--- src/rtl/design_reset_sequencer_pkg.sv ---
// Shared types and defaults for the design reset sequencer.
// Holds the FSM state encoding and parameter defaults.
package design_reset_sequencer_pkg;

  localparam int DEF_NUM_PROJECTS = 13;
  localparam int DEF_HOLD_CYCLES  = 8;
  localparam int CNT_W            = 8;

  typedef enum logic {
    HOLD = 1'b0,
    RUN  = 1'b1
  } state_e;

endpackage

--- src/rtl/design_reset_sequencer_reset_sync.sv ---
// Two-flop reset synchronizer for the sequencer.
// Asserts asynchronously, releases on the second clock edge.
module reset_sync (
  input  logic clk,
  input  logic n_rst,
  output logic rst_n
);

  logic ff1;
  logic ff2;

  // Shift a constant one through two flops after release
  always_ff @(posedge clk or negedge n_rst) begin
    if (!n_rst) begin
      ff1 <= 1'b0;
      ff2 <= 1'b0;
    end else begin
      ff1 <= 1'b1;
      ff2 <= ff1;
    end
  end

  assign rst_n = ff2;

endmodule

--- src/rtl/design_reset_sequencer.sv ---
// Routes a held-then-released reset to the selected design.
// Only one design is ever out of reset at a time.
module design_reset_sequencer
  import design_reset_sequencer_pkg::*;
#(
  parameter int NUM_PROJECTS = DEF_NUM_PROJECTS,
  parameter int HOLD_CYCLES  = DEF_HOLD_CYCLES
) (
  input  logic                  clk,
  input  logic                  n_rst,
  input  logic [NUM_PROJECTS:1] designs_cs,
  output logic [NUM_PROJECTS:1] designs_n_rst,
  output logic                  busy
);

  localparam int SW = $clog2(NUM_PROJECTS + 1);
  localparam logic [CNT_W-1:0] CNT_INIT = CNT_W'(HOLD_CYCLES - 1);

  logic                  rst_sync;
  logic [NUM_PROJECTS:1] cs_q;
  logic [SW-1:0]         sel_d;
  logic [SW-1:0]         sel_q;
  logic [SW-1:0]         active_q;
  logic [CNT_W-1:0]      cnt;
  state_e                state;
  logic [NUM_PROJECTS:1] rel;
  int                    zeros;

  reset_sync u_reset_sync (
    .clk   (clk),
    .n_rst (n_rst),
    .rst_n (rst_sync)
  );

  // Register the raw chip selects
  always_ff @(posedge clk or negedge rst_sync) begin
    if (!rst_sync) cs_q <= '1;
    else           cs_q <= designs_cs;
  end

  // Decode a single low select; anything else means none
  always_comb begin
    sel_d = '0;
    zeros = 0;
    for (int i = 1; i <= NUM_PROJECTS; i++) begin
      if (!cs_q[i]) begin
        zeros = zeros + 1;
        sel_d = SW'(i);
      end
    end
    if (zeros != 1) sel_d = '0;
  end

  // Register the decoded selection
  always_ff @(posedge clk or negedge rst_sync) begin
    if (!rst_sync) sel_q <= '0;
    else           sel_q <= sel_d;
  end

  // One-hot release pattern for the design being served
  always_comb begin
    rel = '0;
    for (int i = 1; i <= NUM_PROJECTS; i++) begin
      rel[i] = (active_q == SW'(i));
    end
  end

  // Hold/run sequencing; a new selection always restarts the hold
  always_ff @(posedge clk or negedge rst_sync) begin
    if (!rst_sync) begin
      state         <= HOLD;
      cnt           <= CNT_INIT;
      active_q      <= '0;
      designs_n_rst <= '0;
    end else begin
      unique case (state)
        HOLD: begin
          if (sel_q != active_q) begin
            active_q <= sel_q;
            cnt      <= CNT_INIT;
          end else if (cnt == '0) begin
            state         <= RUN;
            designs_n_rst <= rel;
          end else begin
            cnt <= cnt - 1'b1;
          end
        end
        RUN: begin
          if (sel_q != active_q) begin
            state         <= HOLD;
            active_q      <= sel_q;
            cnt           <= CNT_INIT;
            designs_n_rst <= '0;
          end
        end
        default: begin
          state         <= HOLD;
          designs_n_rst <= '0;
        end
      endcase
    end
  end

  assign busy = (state == HOLD);

endmodule
--- config.mk ---
export PLATFORM = asap7
export DESIGN_NAME = design_reset_sequencer
export DESIGN_NICKNAME = d
export VERILOG_FILES = /design/src/rtl/design_reset_sequencer_pkg.sv /design/src/rtl/design_reset_sequencer_reset_sync.sv /design/src/rtl/design_reset_sequencer.sv
export SDC_FILE = /design/constraint.sdc
export NUM_CORES = 1
export LEC_CHECK = 0
export ABC_AREA = 0
export CORE_AREA = 2 2 11.2 11.4
export CORNER = TC
export DETAILED_ROUTE_END_ITERATION = 8
export DIE_AREA = 0 0 13.2 13.4
export DONT_BUFFER_PORTS = 1
export GPL_TIMING_DRIVEN = 0
export HOLD_SLACK_MARGIN = 8.0
export PLACE_DENSITY_LB_ADDON = 0.08
export SLEW_MARGIN = 40
export SYNTH_ARGS = -nofsm -noshare
export SYNTH_HDL_FRONTEND = slang
export SYNTH_HIERARCHICAL = 1
export SYNTH_MINIMUM_KEEP_SIZE = 0
export SYNTH_SLANG_ARGS = --single-unit
--- constraint.sdc ---
# times in ps, capacitances in fF
create_clock -name clk -period 540 [get_ports clk]
set_input_delay 54 -clock clk [delete_from_list [all_inputs] [get_ports clk]]
set_output_delay 54 -clock clk [all_outputs]
set_load 1 [all_outputs]
==> impl.org <==
** Run status
- The run finished with clean final reports.

** Clock network
- Latest clock arrival within the worst-skew pair :: 56 ps
- TritonCTS built the clock tree.
- In this run the clock root is driven by a BUFx2_ASAP7_75t_R.
- After clock tree synthesis, the clock-pin slew on the worst setup and hold paths is 40 ps.
- Total number of clock tree sinks :: 45
- Number of buffers between clock root and the deepest sink :: 2
- Post-CTS resize count :: 0
- Counting the buffers created by CTS gives 5.
- The H-tree generated during clock tree synthesis spans 2 levels.

** STA
- For the final database, setup skew stands at 6.06 ps.
- Least-Margin Pin Slew :: 144 ps
- The number of pins with negative max-slew slack in the final report is 0.
- Setup repair after global routing left no endpoint under its margin.
- Setup slack closes at 31.1 ps.
- After routing, the total negative slack on setup checks comes to 0 ps.
- Slew Limit Headroom :: 54.9%
- The final-report hold violation count was 0.
- Static timing analysis puts the maximum clock frequency at 1970 MHz.
- After layout, the worst path uses 94.2% of the clock period.
- Counting I/O delays and the setup requirement, the final critical path takes 509 ps.
- Final setup violation count :: 0

** Drt
- # DRC :: 0
- In the detailed route, the total length drawn on M3 is 300 um.
- Post-route M2 wirelength :: 223 um
- DRT iter0 DRCs :: 108
- Post-route antenna net violation count :: 0
- Final WL :: 578 um
- Top routing layer in use :: M5
- Vias per cell :: 5.48
- Via count :: 2263
- Avg WL per Cell :: 1.40 um
- Wire segments on M4 add up to 44 um in the final route.
- The first TritonRoute pass finished after 2 iterations.

** Yosys
- Total standard cell area after synthesis :: 37.0 um2
- Synth warn :: 33
- Post-synthesis cell count :: 248
- Summing the areas of all compound-gate instances in the mapped netlist gives 14.9% of the synthesized area.
- Of the total synthesized cell area, the portion taken by AND, OR, NAND and NOR gates is 18.7%.
- Seq cells post-synth :: 45
- The synthesized design spends more area on one cell type than any other, namely DFFASRHQNx1_ASAP7_75t_R.
- Of the post-synthesis cell area, the dominant cell type holds 46.2%.
- Post-synthesis share of cell area spent on xor and xnor gates :: 8.84%
- Mean area per synthesized cell :: 0.149 um2
- After synthesis, the largest family of logic cells by area is simple AND/OR/NAND/NOR gates.
- Adder-cell share of the synthesized area :: 3.59%
- Post-synth ARST share :: 100%
- In this run, distinct cell masters in the synthesized netlist total 33.
- Sorting the synthesized cells by area gives the leading types as DFFASRHQNx1_ASAP7_75t_R 46%, XNOR2x2_ASAP7_75t_R 6.5%, OR3x1_ASAP7_75t_R 5.2%.
- Sequential area share after synthesis :: 46.2%
- Top flip-flop cell by instance count after synthesis :: DFFASRHQNx1_ASAP7_75t_R

** Cells and area
- Relative to the synthesized area, the layout overhead comes to 21.4%.
- Final core utilization :: 53.6%
- Antenna cell count :: 0
- Fraction of layout instances using a drive strength above 1 :: 31.9%
- With fillers left out, the area of the finished cells amounts to 44.9 um2.
- Commonest cells after routing, fill and taps aside :: 53 x BUFx2_ASAP7_75t_R, 46 x TIEHIx1_ASAP7_75t_R, 45 x DFFASRHQNx1_ASAP7_75t_R, 39 x INVx1_ASAP7_75t_R, 22 x OR3x1_ASAP7_75t_R
- Multi-input combinational cell area :: 17.0 um2
- Leaving out fill and tap cells, the most frequent cell in the layout is BUFx2_ASAP7_75t_R.
- Fill cells in the final layout number 420.
- After the last flow step, the layout net total stands at 362.
- Reg area :: 17.1 um2

** GRT
- Global routing used 4.13% of the available tracks across all layers.
- Entering global routing, the biggest net connects 44 pins.
- The number of global-route vias before repair was 2130.
- Global-route wire length before repair :: 975 um
- Overall overflow remaining after global route :: 0

** Die
- In this run the core area contains 34 standard-cell rows.
- The die is 13.4 um tall.
- Horizontal extent of the die :: 13.2 um
- The die covers 177 um2.
- After floorplanning, the core was sized to cover 83.8 um2.
- I/O pin cnt :: 29
- Once the floorplan was initialized, standard cells occupied 44.1% of the core.

** Placed design
- Prior to clock tree synthesis, the placed netlist has a worst setup slack of -51.3 ps.
- Detailed placement HPWL :: 438 um
- Port buffering added 0 buffers.
- Placer congestion estimate :: 0.523
- Cell area after placement :: 40.9 um2

** Pwr
- Power density over cell area :: 6620 nW/um2
- IR analysis of the VDD net gives a maximum drop of 0.00136 V.
- Leakage power :: 29.6 nW

** Worst setup path
- The critical path goes through BUFx6f -> XNOR2x1 -> XNOR2x1 -> XNOR2x2 -> NAND2x1 -> FAx1 -> BUFx3 -> INVx1 -> OR3x1 -> OAI21x1 -> AO21x1 -> AND2x2 -> FAx1 -> NAND2x1 -> AOI21x1 -> OA21x2 -> AND3x1.
- Along the worst path, the maximum fanout reaches 8.
- By startpoint and endpoint, the worst setup path is classified as flop to flop.
- For this run, the slowest stage of the critical path takes 66 ps.
- Data on the critical path is required at its endpoint by 579 ps.
- STA puts the critical path data arrival time at 548 ps.
- Slowest cell on crit path :: DFFASRHQNx1_ASAP7_75t_R
- STA classifies the critical path startpoint as a flop.
- The worst setup path is captured at a flop.

** Min path
- The worst hold path belongs to the class primary input to flop.

** Flow run
- Max-Cap Viols :: 0
[power breakdown]
group | internal, W | switching, W
Combinational | 0.0000662 | 0.0000732
Clock | 0.0000182 | 0.0000307
Sequential | 0.0000928 | 0.0000160
[per-stage QoR]
stage          total power [W]  hold WS, ps  cells
6_report              0.000297         24.7    413
5_1_grt               0.000312         19.6    413
4_1_cts               0.000300         8.18    405
3_5_place_dp          0.000245         32.9    360
3_3_place_gp          0.000244         32.9    360
2_1_floorplan         0.000232         32.8    292
[layout make-up]
type	count	area share, %
sequential	45	38.0
multi-input combinational	151	37.9
timing repair buffer	45	7.38
tie	46	4.48
tap	68	4.42
inverter	42	4.32
buffer	8	1.95
clock buffer	7	1.36
clock inverter	1	0.162
[worst max-delay path: cells and delay by family (launching register included)]
family,cells,cell delay (ps)
compound gates,4,72
xor+xnor,3,97
fa+ha+maj,2,83
buf+inv,3,62
flops,1,66
simple gates,5,111
[Yosys cell counts, types with 3 or more instances]
library cell             count
DFFASRHQNx1_ASAP7_75t_R     45
INVx1_ASAP7_75t_R           39
OR3x1_ASAP7_75t_R           22
XNOR2x2_ASAP7_75t_R         15
AO21x1_ASAP7_75t_R          14
NAND2x1_ASAP7_75t_R         14
OAI21x1_ASAP7_75t_R         14
AND3x1_ASAP7_75t_R           9
AND2x2_ASAP7_75t_R           8
NOR2x1_ASAP7_75t_R           8
OR2x2_ASAP7_75t_R            7
AOI21x1_ASAP7_75t_R          5
AOI211x1_ASAP7_75t_R         4
BUFx2_ASAP7_75t_R            4
BUFx6f_ASAP7_75t_R           4
MAJx3_ASAP7_75t_R            4
XNOR2x1_ASAP7_75t_R          4
AND4x1_ASAP7_75t_R           3
FAx1_ASAP7_75t_R             3
OA21x2_ASAP7_75t_R           3
OR4x1_ASAP7_75t_R            3
[repair_timing]
item | 4_1_cts | 5_1_grt
hold endpoints to repair | 15 | 9
setup buffers | 2 | 0
endpoints found under the setup margin | 4 | 0
hold buffers | 35 | 8
[state kept, by name, summed over array words and instances (netlist names)]
signal              flops
active_q                4
cnt                     8
cs_q                   13
designs_n_rst          13
sel_q                   4
state                   1
u_reset_sync/ff1        1
u_reset_sync/rst_n      1
[cell families (layout without fill, tap and decap cells)]
group | Yosys count | count (layout)
simple gates | 77 | 77
buf+inv | 50 | 103
compound gates | 46 | 46
flops | 45 | 45
xor+xnor | 20 | 20
fa+ha+maj | 8 | 8
other cells | 2 | 46
[routing by layer]
metal | vias up | GRT usage (%)
M7 | - | 0
M6 | 0 | 0
M5 | 0 | 1.28
M4 | 12 | 1.68
M3 | 67 | 8.73
M2 | 1250 | 8.34
M1 | 934 | -
[path summary, 6_finish.rpt]
path / from / endpoint / slack (ps) / cells past startpoint
worst max register to register: cs_q[1]$_DFF_PN1_ / sel_q[3]$_DFF_PN0_ / 31 / 17
min in group asynchronous: n_rst / u_reset_sync/rst_n$_DFF_PN0_ / 26 / 4
max in group asynchronous: u_reset_sync/rst_n$_DFF_PN0_ / cs_q[7]$_DFF_PN1_ / 389 / 1
worst min-delay path: designs_cs[1] / cs_q[1]$_DFF_PN1_ / 25 / 3
worst max-delay path: cs_q[1]$_DFF_PN1_ / sel_q[3]$_DFF_PN0_ / 31 / 17
worst min register to register: sel_q[0]$_DFF_PN0_ / active_q[0]$_DFFE_PN0P_ / 46 / 1
Note: power is estimated with default switching activity, not from simulation.
